**config.mk**
```make
export PLATFORM = ihp-sg13g2
export DESIGN_NAME = uart_tx_ctrl_flat
export DESIGN_NICKNAME = d
export VERILOG_FILES = /design/src/rtl/uart_tx_ctrl_if.sv /design/src/rtl/uart_tx_ctrl.sv /design/src/flat_wrapper.sv
export SDC_FILE = /design/constraint.sdc
export NUM_CORES = 1
export LEC_CHECK = 0
export ABC_CLOCK_PERIOD_IN_PS = 5110
export BUFFER_PORTS_ARGS = -buffer_cell sg13g2_buf_2
export CORE_ASPECT_RATIO = 0.5
export CORE_UTILIZATION = 25
export CTS_CLUSTER_SIZE = 4
export DETAILED_ROUTE_END_ITERATION = 7
export GPL_TIMING_DRIVEN = 0
export PLACE_DENSITY = 0.53
export SETUP_SLACK_MARGIN = 0.2
export SLEW_MARGIN = 40
export SYNTH_ARGS = -nofsm -noshare
export SYNTH_HDL_FRONTEND = slang
export SYNTH_SLANG_ARGS = --single-unit
```
**constraint.sdc**
```tcl
create_clock -name clk -period 5.11 [get_ports clk]
set_clock_uncertainty 0.2 [all_clocks]
set_input_delay 1.2775 -clock clk [delete_from_list [all_inputs] [get_ports clk]]
set_output_delay 1.2775 -clock clk [all_outputs]
set_load 0.05 [all_outputs]
```
**src/rtl/uart_tx_ctrl_if.sv**
```systemverilog
// Requester-facing bundle of the UART transmit controller: configuration
// write port and the byte handshake.
interface uart_tx_ctrl_if #(
    parameter int DATA_BITS = 8
);
    logic                 cfg_we;
    logic [31:0]          cfg_div;
    logic                 cfg_parity_en;
    logic                 cfg_parity_odd;
    logic                 cfg_two_stop;
    logic                 cfg_rej;
    logic                 tx_valid;
    logic [DATA_BITS-1:0] tx_data;
    logic                 tx_ready;

    modport master (
        output cfg_we, cfg_div, cfg_parity_en, cfg_parity_odd, cfg_two_stop,
        output tx_valid, tx_data,
        input  cfg_rej, tx_ready
    );

    modport slave (
        input  cfg_we, cfg_div, cfg_parity_en, cfg_parity_odd, cfg_two_stop,
        input  tx_valid, tx_data,
        output cfg_rej, tx_ready
    );
endinterface

```
**src/rtl/uart_tx_ctrl.sv**
```systemverilog
// UART transmit controller: frames one word (start, LSB-first data, optional
// parity, one or two stop bits) paced by an external baud tick generator.
module uart_tx_ctrl #(
    parameter int          DATA_BITS   = 8,
    parameter logic [31:0] DEFAULT_DIV = 32'd433
) (
    input  logic                 clk,
    input  logic                 areset,
    uart_tx_ctrl_if.slave        bus,
    output logic [31:0]          baud_div,
    output logic                 baud_en,
    input  logic                 baud_tick,
    output logic                 txd,
    output logic                 busy,
    output logic                 tx_done
);

    typedef enum logic [2:0] {
        S_IDLE,
        S_START,
        S_DATA,
        S_PARITY,
        S_STOP
    } state_t;

    localparam int                CNT_W    = $clog2(DATA_BITS);
    localparam logic [CNT_W-1:0]  LAST_BIT = CNT_W'(DATA_BITS - 1);

    function automatic logic frame_parity(input logic [DATA_BITS-1:0] data,
                                          input logic odd);
        return (^data) ^ odd;
    endfunction

    state_t               state_q, state_d;
    logic                 txd_q, txd_d;
    logic                 baud_en_q, baud_en_d;
    logic                 tx_ready_q, tx_ready_d;
    logic                 busy_q, busy_d;
    logic                 tx_done_q, tx_done_d;
    logic                 cfg_rej_q, cfg_rej_d;
    logic [31:0]          div_q, div_d;
    logic                 par_en_q, par_en_d;
    logic                 par_odd_q, par_odd_d;
    logic                 two_stop_q, two_stop_d;
    logic [CNT_W-1:0]     bit_cnt_q, bit_cnt_d;
    logic                 stop_cnt_q, stop_cnt_d;
    logic                 f_par_en_q, f_par_en_d;
    logic                 f_two_stop_q, f_two_stop_d;
    logic [DATA_BITS-1:0] shift_q, shift_d;
    logic                 f_par_bit_q, f_par_bit_d;

    always_comb begin
        state_d      = state_q;
        txd_d        = txd_q;
        baud_en_d    = baud_en_q;
        tx_done_d    = 1'b0;
        cfg_rej_d    = 1'b0;
        div_d        = div_q;
        par_en_d     = par_en_q;
        par_odd_d    = par_odd_q;
        two_stop_d   = two_stop_q;
        bit_cnt_d    = bit_cnt_q;
        stop_cnt_d   = stop_cnt_q;
        f_par_en_d   = f_par_en_q;
        f_two_stop_d = f_two_stop_q;
        shift_d      = shift_q;
        f_par_bit_d  = f_par_bit_q;

        // Configuration only changes between frames; a write mid-frame is refused.
        if (bus.cfg_we) begin
            if (busy_q) begin
                cfg_rej_d = 1'b1;
            end else begin
                div_d      = bus.cfg_div;
                par_en_d   = bus.cfg_parity_en;
                par_odd_d  = bus.cfg_parity_odd;
                two_stop_d = bus.cfg_two_stop;
            end
        end

        unique case (state_q)
            S_IDLE: begin
                txd_d     = 1'b1;
                baud_en_d = 1'b0;
                if (bus.tx_valid && tx_ready_q) begin
                    state_d      = S_START;
                    txd_d        = 1'b0;
                    baud_en_d    = 1'b1;
                    shift_d      = bus.tx_data;
                    f_par_bit_d  = frame_parity(bus.tx_data, par_odd_q);
                    f_par_en_d   = par_en_q;
                    f_two_stop_d = two_stop_q;
                    bit_cnt_d    = '0;
                    stop_cnt_d   = 1'b0;
                end
            end
            S_START: begin
                if (baud_tick) begin
                    state_d = S_DATA;
                    txd_d   = shift_q[0];
                end
            end
            S_DATA: begin
                // shift_q[0] is the bit on the line; shift_q[1] is the next one.
                if (baud_tick) begin
                    if (bit_cnt_q == LAST_BIT) begin
                        if (f_par_en_q) begin
                            state_d = S_PARITY;
                            txd_d   = f_par_bit_q;
                        end else begin
                            state_d    = S_STOP;
                            txd_d      = 1'b1;
                            stop_cnt_d = 1'b0;
                        end
                    end else begin
                        bit_cnt_d = bit_cnt_q + 1'b1;
                        txd_d     = shift_q[1];
                        shift_d   = shift_q >> 1;
                    end
                end
            end
            S_PARITY: begin
                if (baud_tick) begin
                    state_d    = S_STOP;
                    txd_d      = 1'b1;
                    stop_cnt_d = 1'b0;
                end
            end
            S_STOP: begin
                txd_d = 1'b1;
                if (baud_tick) begin
                    if (f_two_stop_q && !stop_cnt_q) begin
                        stop_cnt_d = 1'b1;
                    end else begin
                        state_d   = S_IDLE;
                        baud_en_d = 1'b0;
                        tx_done_d = 1'b1;
                    end
                end
            end
            default: begin
                state_d   = S_IDLE;
                txd_d     = 1'b1;
                baud_en_d = 1'b0;
            end
        endcase

        tx_ready_d = (state_d == S_IDLE);
        busy_d     = (state_d != S_IDLE);
    end

    always_ff @(posedge clk or posedge areset) begin
        if (areset) begin
            state_q      <= S_IDLE;
            txd_q        <= 1'b1;
            baud_en_q    <= 1'b0;
            tx_ready_q   <= 1'b0;
            busy_q       <= 1'b0;
            tx_done_q    <= 1'b0;
            cfg_rej_q    <= 1'b0;
            div_q        <= DEFAULT_DIV;
            par_en_q     <= 1'b0;
            par_odd_q    <= 1'b0;
            two_stop_q   <= 1'b0;
            bit_cnt_q    <= '0;
            stop_cnt_q   <= 1'b0;
            f_par_en_q   <= 1'b0;
            f_two_stop_q <= 1'b0;
        end else begin
            state_q      <= state_d;
            txd_q        <= txd_d;
            baud_en_q    <= baud_en_d;
            tx_ready_q   <= tx_ready_d;
            busy_q       <= busy_d;
            tx_done_q    <= tx_done_d;
            cfg_rej_q    <= cfg_rej_d;
            div_q        <= div_d;
            par_en_q     <= par_en_d;
            par_odd_q    <= par_odd_d;
            two_stop_q   <= two_stop_d;
            bit_cnt_q    <= bit_cnt_d;
            stop_cnt_q   <= stop_cnt_d;
            f_par_en_q   <= f_par_en_d;
            f_two_stop_q <= f_two_stop_d;
        end
    end

    // Frame payload is only consumed after acceptance, so it needs no reset.
    always_ff @(posedge clk) begin
        shift_q     <= shift_d;
        f_par_bit_q <= f_par_bit_d;
    end

    assign baud_div     = div_q;
    assign baud_en      = baud_en_q;
    assign txd          = txd_q;
    assign busy         = busy_q;
    assign tx_done      = tx_done_q;
    assign bus.tx_ready = tx_ready_q;
    assign bus.cfg_rej  = cfg_rej_q;

endmodule
```
**src/flat_wrapper.sv**
```systemverilog
// flat-port wrapper written by rule: the top's interface ports become plain ports
module uart_tx_ctrl_flat 
#(
    parameter int          DATA_BITS   = 8,
    parameter logic [31:0] DEFAULT_DIV = 32'd433
)
  (clk, areset, baud_div, baud_en, baud_tick, txd, busy, tx_done, bus_cfg_we, bus_cfg_div, bus_cfg_parity_en, bus_cfg_parity_odd, bus_cfg_two_stop, bus_tx_valid, bus_tx_data, bus_cfg_rej, bus_tx_ready);
  uart_tx_ctrl_if #(.DATA_BITS(DATA_BITS)) bus_i ();
  input  logic clk;
  input  logic areset;
  output logic [31:0] baud_div;
  output logic baud_en;
  input  logic baud_tick;
  output logic txd;
  output logic busy;
  output logic tx_done;
  input wire logic [$bits(bus_i.cfg_we)-1:0] bus_cfg_we;
  input wire logic [$bits(bus_i.cfg_div)-1:0] bus_cfg_div;
  input wire logic [$bits(bus_i.cfg_parity_en)-1:0] bus_cfg_parity_en;
  input wire logic [$bits(bus_i.cfg_parity_odd)-1:0] bus_cfg_parity_odd;
  input wire logic [$bits(bus_i.cfg_two_stop)-1:0] bus_cfg_two_stop;
  input wire logic [$bits(bus_i.tx_valid)-1:0] bus_tx_valid;
  input wire logic [$bits(bus_i.tx_data)-1:0] bus_tx_data;
  output wire logic [$bits(bus_i.cfg_rej)-1:0] bus_cfg_rej;
  output wire logic [$bits(bus_i.tx_ready)-1:0] bus_tx_ready;
  assign bus_i.cfg_we = bus_cfg_we;
  assign bus_i.cfg_div = bus_cfg_div;
  assign bus_i.cfg_parity_en = bus_cfg_parity_en;
  assign bus_i.cfg_parity_odd = bus_cfg_parity_odd;
  assign bus_i.cfg_two_stop = bus_cfg_two_stop;
  assign bus_i.tx_valid = bus_tx_valid;
  assign bus_i.tx_data = bus_tx_data;
  assign bus_cfg_rej = bus_i.cfg_rej;
  assign bus_tx_ready = bus_i.tx_ready;
  uart_tx_ctrl #(.DATA_BITS(DATA_BITS), .DEFAULT_DIV(DEFAULT_DIV)) u_core (.clk(clk), .areset(areset), .bus(bus_i), .baud_div(baud_div), .baud_en(baud_en), .baud_tick(baud_tick), .txd(txd), .busy(busy), .tx_done(tx_done));
endmodule
```
**ihp-sg13g2_excerpts/config.mk**
```make
# Excerpt of ihp-sg13g2/config.mk
# A value set with ?= is a default, which the design's own settings replace.
export DONT_USE_CELLS += \
sg13g2_lgcp_1 \
sg13g2_sighold \
sg13g2_slgcp_1 \
sg13g2_dfrbp_2
export IO_PLACER_V ?= Metal2
export IO_PLACER_H ?= Metal3
export MIN_ROUTING_LAYER    ?= Metal2
export MAX_ROUTING_LAYER    ?= Metal5
```
**ihp-sg13g2_excerpts/tech.lef**
```lef
# Excerpt of ihp-sg13g2/lef/sg13g2_tech.lef
LAYER Metal2
  TYPE ROUTING ;
  DIRECTION VERTICAL ;
  PITCH 0.48 ;
  WIDTH 0.20 ;
END Metal2
LAYER Metal3
  TYPE ROUTING ;
  DIRECTION HORIZONTAL ;
  PITCH 0.42 ;
  WIDTH 0.20 ;
END Metal3
LAYER Metal4
  TYPE ROUTING ;
  DIRECTION VERTICAL ;
  PITCH 0.48 ;
  WIDTH 0.20 ;
END Metal4
LAYER Metal5
  TYPE ROUTING ;
  DIRECTION HORIZONTAL ;
  PITCH 0.42 ;
  WIDTH 0.20 ;
END Metal5
# Excerpt of ihp-sg13g2/lef/sg13g2_stdcell.lef
SITE CoreSite
  CLASS CORE ;
  SIZE 0.48 BY 3.78 ;
END CoreSite
```
**ihp-sg13g2_excerpts/setRC.tcl**
```tcl
# Excerpt of ihp-sg13g2/setRC.tcl
# kohm/um and pF/um, for estimates until the routed wires are extracted.
set_layer_rc -layer Metal2 -resistance 2.53519E-03 -capacitance 1.69121E-04
set_layer_rc -layer Metal3 -resistance 1.54329E-03 -capacitance 1.82832E-04
set_layer_rc -layer Metal4 -resistance 6.31424E-04 -capacitance 1.66454E-04
set_layer_rc -layer Metal5 -resistance 6.84051E-04 -capacitance 8.57431E-05
set_wire_rc -signal -resistance 2.07259E-03 -capacitance 1.73072E-04
set_wire_rc -clock -resistance 2.48603E-03 -capacitance 1.44812E-04
```
**ihp-sg13g2_excerpts/cells.lib**
```liberty
/* Parts of the Liberty data used for synthesis and timing (excerpt, values as in the source).
   Cells: for some kinds of gate, the type with the most total area after synthesis. It also covers
   part of the worst setup path after synthesis. Delay tables are given for some arcs of that path,
   cut to the rows and columns near its slews and loads. Of an arc's conditions, only those that set
   its delay on the path are kept. Other cells, attributes and tables are omitted. */
/* ihp-sg13g2/lib/sg13g2_stdcell_typ_1p20V_25C.lib */
library (sg13g2_stdcell_typ_1p20V_25C) {
  delay_model : table_lookup;
  capacitive_load_unit (1,pf);
  leakage_power_unit : "1pW";
  time_unit : "1ns";
  voltage_unit : "1V";
  nom_temperature : 25;
  nom_voltage : 1.2;
  operating_conditions (sg13g2_stdcell_typ_1p20V_25C) {
    process : 1;
    temperature : 25;
    voltage : 1.2;
  }
  lu_table_template (TIMING_DELAY_7x7ds1) {
    variable_1 : input_net_transition;
    variable_2 : total_output_net_capacitance;
  }
  cell (sg13g2_a21oi_1) {
    area : 9.072;
    cell_leakage_power : 114.477;
    pin (Y) {
      direction : "output";
      function : "!((A1*A2)+B1)";
    }
    pin (A1) {
      direction : "input";
      capacitance : 0.00301392;
    }
    pin (A2) {
      direction : "input";
      capacitance : 0.00304949;
    }
    pin (B1) {
      direction : "input";
      capacitance : 0.00287829;
    }
  }
  cell (sg13g2_buf_4) {
    area : 14.5152;
    pin (X) {
      direction : "output";
      function : "A";
      timing () {
        related_pin : "A";
        timing_sense : positive_unate;
        timing_type : combinational;
        cell_fall (TIMING_DELAY_7x7ds1) {
          index_1 ("0.0186, 0.0966, 0.174");
          index_2 ("0.001, 0.0936, 0.156");
          values ( \
            "0.0624446, 0.126646, 0.162059", \
            "0.0998451, 0.165055, 0.200625", \
            "0.124525, 0.191821, 0.227359" \
          );
        }
      }
    }
    pin (A) {
      direction : "input";
      capacitance : 0.00370215;
    }
  }
  cell (sg13g2_dfrbpq_1) {
    area : 48.9888;
    cell_leakage_power : 510.516;
    pin (Q) {
      direction : "output";
      function : "IQ";
    }
    pin (CLK) {
      direction : "input";
      capacitance : 0.00276968;
    }
    pin (D) {
      direction : "input";
      capacitance : 0.00141962;
    }
    pin (RESET_B) {
      direction : "input";
      capacitance : 0.00508666;
    }
    ff (IQ,IQN) {
      clear : "RESET_B'";
      clocked_on : "CLK";
      next_state : "D";
    }
  }
  cell (sg13g2_mux2_1) {
    area : 18.144;
    cell_leakage_power : 246.339;
    pin (X) {
      direction : "output";
      function : "(!S*A0)+(S*A1)";
      timing () {
        related_pin : "S";
        timing_sense : negative_unate;
        timing_type : combinational;
        when : "(A0 * !A1)";
        cell_rise (TIMING_DELAY_7x7ds1) {
          index_1 ("0.0966, 0.174");
          index_2 ("0.001, 0.0234");
          values ( \
            "0.148863, 0.218209", \
            "0.169573, 0.238893" \
          );
        }
      }
    }
    pin (A0) {
      direction : "input";
      capacitance : 0.00278055;
    }
    pin (A1) {
      direction : "input";
      capacitance : 0.00288461;
    }
    pin (S) {
      direction : "input";
      capacitance : 0.00505031;
    }
  }
  cell (sg13g2_nand2_2) {
    area : 10.8864;
    pin (Y) {
      direction : "output";
      function : "!(A*B)";
      timing () {
        related_pin : "B";
        timing_sense : negative_unate;
        timing_type : combinational;
        cell_fall (TIMING_DELAY_7x7ds1) {
          index_1 ("0.0966, 0.174");
          index_2 ("0.001, 0.0468, 0.078");
          values ( \
            "0.0573555, 0.170153, 0.237361", \
            "0.0707263, 0.201703, 0.271956" \
          );
        }
      }
    }
    pin (A) {
      direction : "input";
      capacitance : 0.00559162;
    }
    pin (B) {
      direction : "input";
      capacitance : 0.00571313;
    }
  }
  cell (sg13g2_nand3b_1) {
    area : 12.7008;
    pin (Y) {
      direction : "output";
      function : "!(!A_N*B*C)";
      timing () {
        related_pin : "B";
        timing_sense : negative_unate;
        timing_type : combinational;
        cell_fall (TIMING_DELAY_7x7ds1) {
          index_1 ("0.0186, 0.0966");
          index_2 ("0.001, 0.0234");
          values ( \
            "0.0562315, 0.19242", \
            "0.0810279, 0.225939" \
          );
        }
      }
    }
    pin (A_N) {
      direction : "input";
      capacitance : 0.00222256;
    }
    pin (B) {
      direction : "input";
      capacitance : 0.00297309;
    }
    pin (C) {
      direction : "input";
      capacitance : 0.00298984;
    }
  }
  cell (sg13g2_o21ai_1) {
    area : 9.072;
    cell_leakage_power : 126.64;
    pin (Y) {
      direction : "output";
      function : "!((A1+A2)*B1)";
      timing () {
        related_pin : "B1";
        timing_sense : negative_unate;
        timing_type : combinational;
        when : "(!A1 * A2)";
        cell_rise (TIMING_DELAY_7x7ds1) {
          index_1 ("0.0186, 0.0966");
          index_2 ("0.001, 0.0234");
          values ( \
            "0.0262113, 0.103863", \
            "0.049992, 0.147256" \
          );
        }
      }
    }
    pin (A1) {
      direction : "input";
      capacitance : 0.00337155;
    }
    pin (A2) {
      direction : "input";
      capacitance : 0.0033406;
    }
    pin (B1) {
      direction : "input";
      capacitance : 0.00320963;
    }
  }
  cell (sg13g2_xnor2_1) {
    area : 14.5152;
    cell_leakage_power : 194.767;
    pin (Y) {
      direction : "output";
      function : "!(A^B)";
    }
    pin (A) {
      direction : "input";
      capacitance : 0.00562179;
    }
    pin (B) {
      direction : "input";
      capacitance : 0.00508831;
    }
  }
}
```
# Yosys cells after proc, flatten, opt, wreduce, memory -nomap -nowiden
# Index checks and enable logic that the tools add are counted.
[op_classes]
eq_ne = 15
n_addsub = 1
reduce_logical = 16
mux = 41
bitwise = 3
[ops]
columns = ["op", "count"]
rows = [
  ["two-way mux 3 bit", 11],
  ["two-way mux 8 bit", 3],
  ["two-way mux 1 bit", 21],
  ["case mux 8 bit (2 select lines)", 1],
  ["case mux 3 bit (5 select lines)", 1],
  ["!= test 2 bit, second input constant", 7],
  ["case mux 1 bit (4 select lines)", 2],
  ["AND reduction 8 bit", 1],
  ["parity 8 bit", 1],
  ["equality test 3 x 2 -> 1 bit, second input constant", 2],
  ["equality test 3 bit, second input constant", 2],
  ["zero test 3 bit", 2],
  ["!= test 2 x 1 -> 1 bit, second input constant", 3],
  ["case mux 3 bit (2 select lines)", 1],
  ["AND reduction 3 bit", 2],
  ["AND reduction 2 bit", 2],
  ["AND reduction 4 bit", 1],
  ["nonzero test 4 bit", 1],
  ["adder 3 x 1 -> 3 bit, second input constant", 1],
  ["equality test 3 x 1 -> 1 bit, second input constant", 1],
  ["case mux 1 bit (3 select lines)", 1],
  ["nonzero test 3 bit", 1],
  ["OR reduction 3 bit", 1],
  ["logical AND 1 bit", 2],
  ["4 further kinds", 5],
]
[word_totals]
reg_bits = 59
word_cells = 93

# Depth between registers and ports, before layout
[logic_depth]
ltp_word = 6
depth_mapped = 6
mapped_depth_nobuf = 5

# Worst setup path after synthesis
# No wires, ideal clock.
[synth_timing]
kind = "input to register"
start = "input port bus_tx_valid"
end = "register u_core.shift_q[1]"
t_required_ps = 4792
stages = 5
setup_slack_ps = 2982
n_path_buf = 1
arrival_time_ps = 1810
path_cell_list = "nand3b_1 -> buf_4 -> o21ai_1 -> nand2_2 -> mux2_1"
[synth_via]
elab_chain_cells = 3
[synth_rtl]
columns = ["item", "line_no", "rtl"]
rows = [
  ["from (decl)", "flat_wrapper.sv:22", "input wire logic [$bits(bus_i.tx_valid)-1:0] bus_tx_valid;"],
  ["logical AND 1 bit", "uart_tx_ctrl.sv:85", "if (bus.tx_valid && tx_ready_q) begin"],
  ["!= test 2 x 1 -> 1 bit (no source line)", "-", ""],
  ["AND reduction 4 bit (no source line)", "-", ""],
  ["to (signal assigned)", "uart_tx_ctrl.sv:190", "shift_q <= shift_d;"],
  ["to (decl)", "uart_tx_ctrl.sv:49", "logic [DATA_BITS-1:0] shift_q, shift_d;"],
]
# Every way passes these cells.
# A chain may end at the register's enable or synchronous reset.

# Cells and area after synthesis, for the excerpt's cell types
[synth_cells_by_type]
columns = ["lib_cell", "count", "area_um2"]
rows = [
  ["dfrbpq_1", 59, 2890.3],
  ["mux2_1", 48, 870.9],
  ["a21oi_1", 13, 117.9],
  ["o21ai_1", 12, 108.9],
  ["xnor2_1", 6, 87.1],
  ["nand2_2", 3, 32.7],
  ["buf_4", 2, 29.0],
  ["nand3b_1", 2, 25.4],
  ["other types (22)", 62, 569.6],
  ["total", 207, 4731.9],
]

# Slew, load and delay along the worst setup path after synthesis
# No wires, ideal clock.
[synth_path_start]
kind = "input to register"
input_arrival_ns = 1.2775
[synth_path_arcs]
columns = ["lib_cell", "arc", "edge_in_out", "input_transition_ns", "fanout", "load_cap_pF", "cell_delay_ns", "t_out_ns"]
rows = [
  ["nand3b_1", "B->Y", "rise->fall", 0.0000, 1, 0.0036, 0.0656, 1.3431],
  ["buf_4", "A->X", "fall->fall", 0.0732, 6, 0.0206, 0.1023, 1.4454],
  ["o21ai_1", "B1->Y", "fall->rise", 0.0323, 1, 0.0060, 0.0483, 1.4937],
  ["nand2_2", "B->Y", "rise->fall", 0.0969, 9, 0.0409, 0.1558, 1.6495],
  ["mux2_1", "S->X", "fall->rise", 0.1360, 1, 0.0014, 0.1607, 1.8102],
]
[synth_path_end]
arrival_time_ns = 1.8102
t_required_ns = 4.7920
setup_slack_ns = 2.9818

==> results by group <==
Hold path
  • Worst hold path type: reg -> reg

Worst setup path
  • Critical path class: in -> async
  • Most common cell on crit path: sg13g2_buf_1
  • Data arrival, critical path: 2060 ps
  • Slowest cell on the critical path: sg13g2_buf_1
  • Required time worst endpoint: approximately 5000 ps
  • Sort of element at the end of the critical path: asynchronous set/reset pin
  • Largest stage delay on the critical path: 270 ps
  • Crit path launch type: input pin
  • Sequence of cells on the critical path: buf_2 -> inv_1 -> buf_1 -> buf_1 -> buf_1
  • CP Max Fanout: 8
  • Total buffers and inverters traversed by the critical path: 5
  • Cell family with most CP delay: buffers and inverters

Place
  • Port buffer count: between 80 and 90
  • Detailed placement HPWL: ~8000 um
  • Routability cong.: around 0.47
  • Worst setup slack before clock tree synthesis: roughly 2600 ps

Final layout
  • Area Growth Syn to Fin: 36.54%
  • N_diodes: 0
  • Final layout net count: around 380
  • Fraction of layout instances using a drive strength above 1: 33.92%
  • Core Util, Final: approximately a third

STA
  • Number of hold violations in the final report: 0
  • Min Hold Slack: between 80 and 90 ps
  • Final count of negative-setup-slack endpoints: 0
  • Worst Max-Slew Pin Slew: slightly below 300 ps
  • Setup repair after global routing missed its margin: no
  • Final period util: a little over two fifths
  • Max transition margin: between 80% and 90%
  • Maximum frequency from static timing analysis: around 0.46 GHz
  • Final setup slack of the worst path: between 2000 and 3000 ps
  • Final critical path time including I/O delays and setup: roughly 2200 ps
  • TNS Setup: 0 ps
  • Max-fanout violation count: 1
  • Max Transition Viols Final: 0

Floorplanning
  • Placeable core region: between 0.015 and 0.02 mm^2
  • FP Rows: 25
  • Floorplan die width: between 200 and 250 um
  • DIE AREA: between 0.03 and 0.04 mm^2
  • Vertical extent of the die: 132.3 um
  • Initial core utilization: between 20% and 30%
  • Boundary Pins: 86
  • Taps Inserted: 0

Global routing
  • Antenna violations before repair: 0
  • First-pass GRT wire length: 15,780 um
  • Via count of the first global-routing pass: around 2,200
  • Remaining Overflow, GRT: 0
  • GR Util All Layers: around 4.7%
  • Largest net degree at the start of global routing: 17

Clock tree
  • Number of buffers inserted by post-CTS setup repair: 0
  • CTS Sinks: between 50 and 60
  • Insertion delay of the later-clocked pin in the worst-skew pair: just under 300 ps
  • Maximum root-to-sink buffer count: 2
  • Clk pin slew, worst setup/hold paths: around 30 ps
  • Post-cts sizing count: 0
  • TritonCTS clock tree: done
  • H-tree depth: 4
  • Clk Tree Root Cell: sg13g2_buf_8
  • Number of CTS-inserted buffers: 17
  • # hold bufs at CTS: 0

Logic synthesis
  • Commonest cells in the synthesized netlist: 59 x sg13g2_dfrbpq_1, 48 x sg13g2_mux2_1, 13 x sg13g2_a21oi_1
  • Mapped Cells: ~210
  • Count of synthesis-stage warnings from yosys: 1
  • Ranking of synthesized cells by area: sg13g2_dfrbpq_1 61%, sg13g2_mux2_1 18%, sg13g2_a21oi_1 2.5%
  • Sequential cell area fraction in the yosys report: 61.08%
  • Post-synthesis cell type with the largest combined area: sg13g2_dfrbpq_1
  • Synth unique cells: 30
  • Leading register cell type out of synthesis: sg13g2_dfrbpq_1
  • Average cell area after synthesis: ~23 um^2
  • Area of the mapped netlist: roughly 0.0047 mm^2
  • Area share of the largest cell type after synthesis: around three fifths
  • Most common cell in the synthesized netlist: sg13g2_dfrbpq_1
  • Total of flip-flops plus latches after synthesis: slightly below 60

Flow run
  • Max capacitance violation total: 0

Status
  • Result of the run: finished, violations left
  • Failing checks: fanout limit

Detailed routing
  • Metal4 routed WL: 113 um
  • 1st-iter DRT viols: 123
  • Detailed-routing wirelength on Metal2: ~6100 um
  • Overall via count from detail_route: between 1,500 and 2,000
  • Avg WL per Cell: slightly above 30 um
  • Pre-antenna DRT Iters: 4
  • DRC violation count after routing: 0
  • Via/cell ratio: 5.646
  • Post-detailed-route count of antenna-violating nets: 0
  • Overall routed net length: ~10,000 um
  • Metal3 wirelength from detailed routing: roughly 4000 um

Power
  • Pwr per Cell Area: between 300 and 400 mW/mm^2
  • Reported leakage power: 791.2 nW
  • Peak VDD IR: ~2.7 mV
## final timing paths
check	slack [ps]	endpoint	cells past startpoint	start
max	2950	u_core.stop_cnt_q	5	areset
min reg2reg	80	u_core.stop_cnt_q	2	u_core.stop_cnt_q
min in group asynchronous	1210	u_core.tx_done	3	areset
max reg2reg	3610	u_core.shift_q[7]	8	u_core.state_q[1]
max in group clk	2950	u_core.par_odd_q	6	bus_cfg_we
min	80	u_core.stop_cnt_q	2	u_core.stop_cnt_q
## tightest hold or removal path, cell delays in order, from the launching register on
cell	delay, ps
sg13g2_dfrbpq_1	170
sg13g2_inv_1	30
sg13g2_a22oi_1	40
## layout make-up
type,instances,area (um^2)
repair buffers,102,894.5
fillers,1158,11860
inverters,12,65.32
flip-flops and latches,59,2890
multi-input cells,125,1637
plain buffers,10,132.5
clock buffers,17,749.3
clock inverters,5,27.22
tie cells,9,65.32
## metrics by stage
step	cells	cell area [um^2]	power (mW)
after detailed placement	317	5685	1.739
after global routing	339	6461	2.480
after floorplan	215	4790	1.522
final	339	6461	2.373
after CTS	339	6461	2.397
after global placement	300	5561	1.715
## routing by layer
metal	vias up	GRT usage [%]	part of all wire [%]
Metal1	1017	-	-
Metal2	879	12.68	60
Metal3	18	6.862	39
Metal4	0	0	1.1
Metal5	-	0	0
## registers in the layout, indices dropped and copies added (netlist names), 3 cells and up
| signal | count |
|---|---|
| u_core.state_q | 3 |
| u_core.bit_cnt_q | 3 |
| u_core.shift_q | 8 |
| u_core.baud_div | 32 |
## placed cells by master, fill, tap and decap left out
master / instances
sg13g2_buf_2: 89
sg13g2_dfrbpq_1: 59
sg13g2_mux2_1: 48
sg13g2_buf_1: 20
sg13g2_buf_16: 17
sg13g2_inv_1: 17
sg13g2_a21oi_1: 13
sg13g2_o21ai_1: 12
sg13g2_nor2_1: 9
sg13g2_tiehi: 9
sg13g2_xnor2_1: 6
sg13g2_nand3_1: 4
sg13g2_nand2_1: 4
sg13g2_nor3_1: 4
sg13g2_nand2b_1: 4
sg13g2_nand2_2: 3
sg13g2_nand3b_1: 2
sg13g2_buf_4: 2
sg13g2_nand4_1: 2
sg13g2_and2_1: 2
sg13g2_xor2_1: 2
sg13g2_a22oi_1: 2
sg13g2_nor2b_1: 1
sg13g2_nor2_2: 1
sg13g2_and3_2: 1
sg13g2_nor4_1: 1
sg13g2_nor3_2: 1
sg13g2_or3_1: 1
sg13g2_and4_1: 1
sg13g2_a21o_1: 1
sg13g2_buf_8: 1
## cells by family after synthesis
| logic type | Yosys count | synth area share [%] |
|---|---|---|
| multiplexers | 48 | 18.41 |
| AND/OR/NAND/NOR | 41 | 8.206 |
| buffers and inverters | 22 | 4.180 |
| AO/OA/AOI/OAI | 28 | 5.520 |
| other | 1 | 0.1534 |
| flip-flops | 59 | 61.08 |
| XOR/XNOR | 8 | 2.454 |
## power by group
part	switching (mW)	internal (mW)
registers	0.0801	0.926
logic	0.425	0.295
clock network	0.177	0.470
Power figures use the tool's default switching activity.
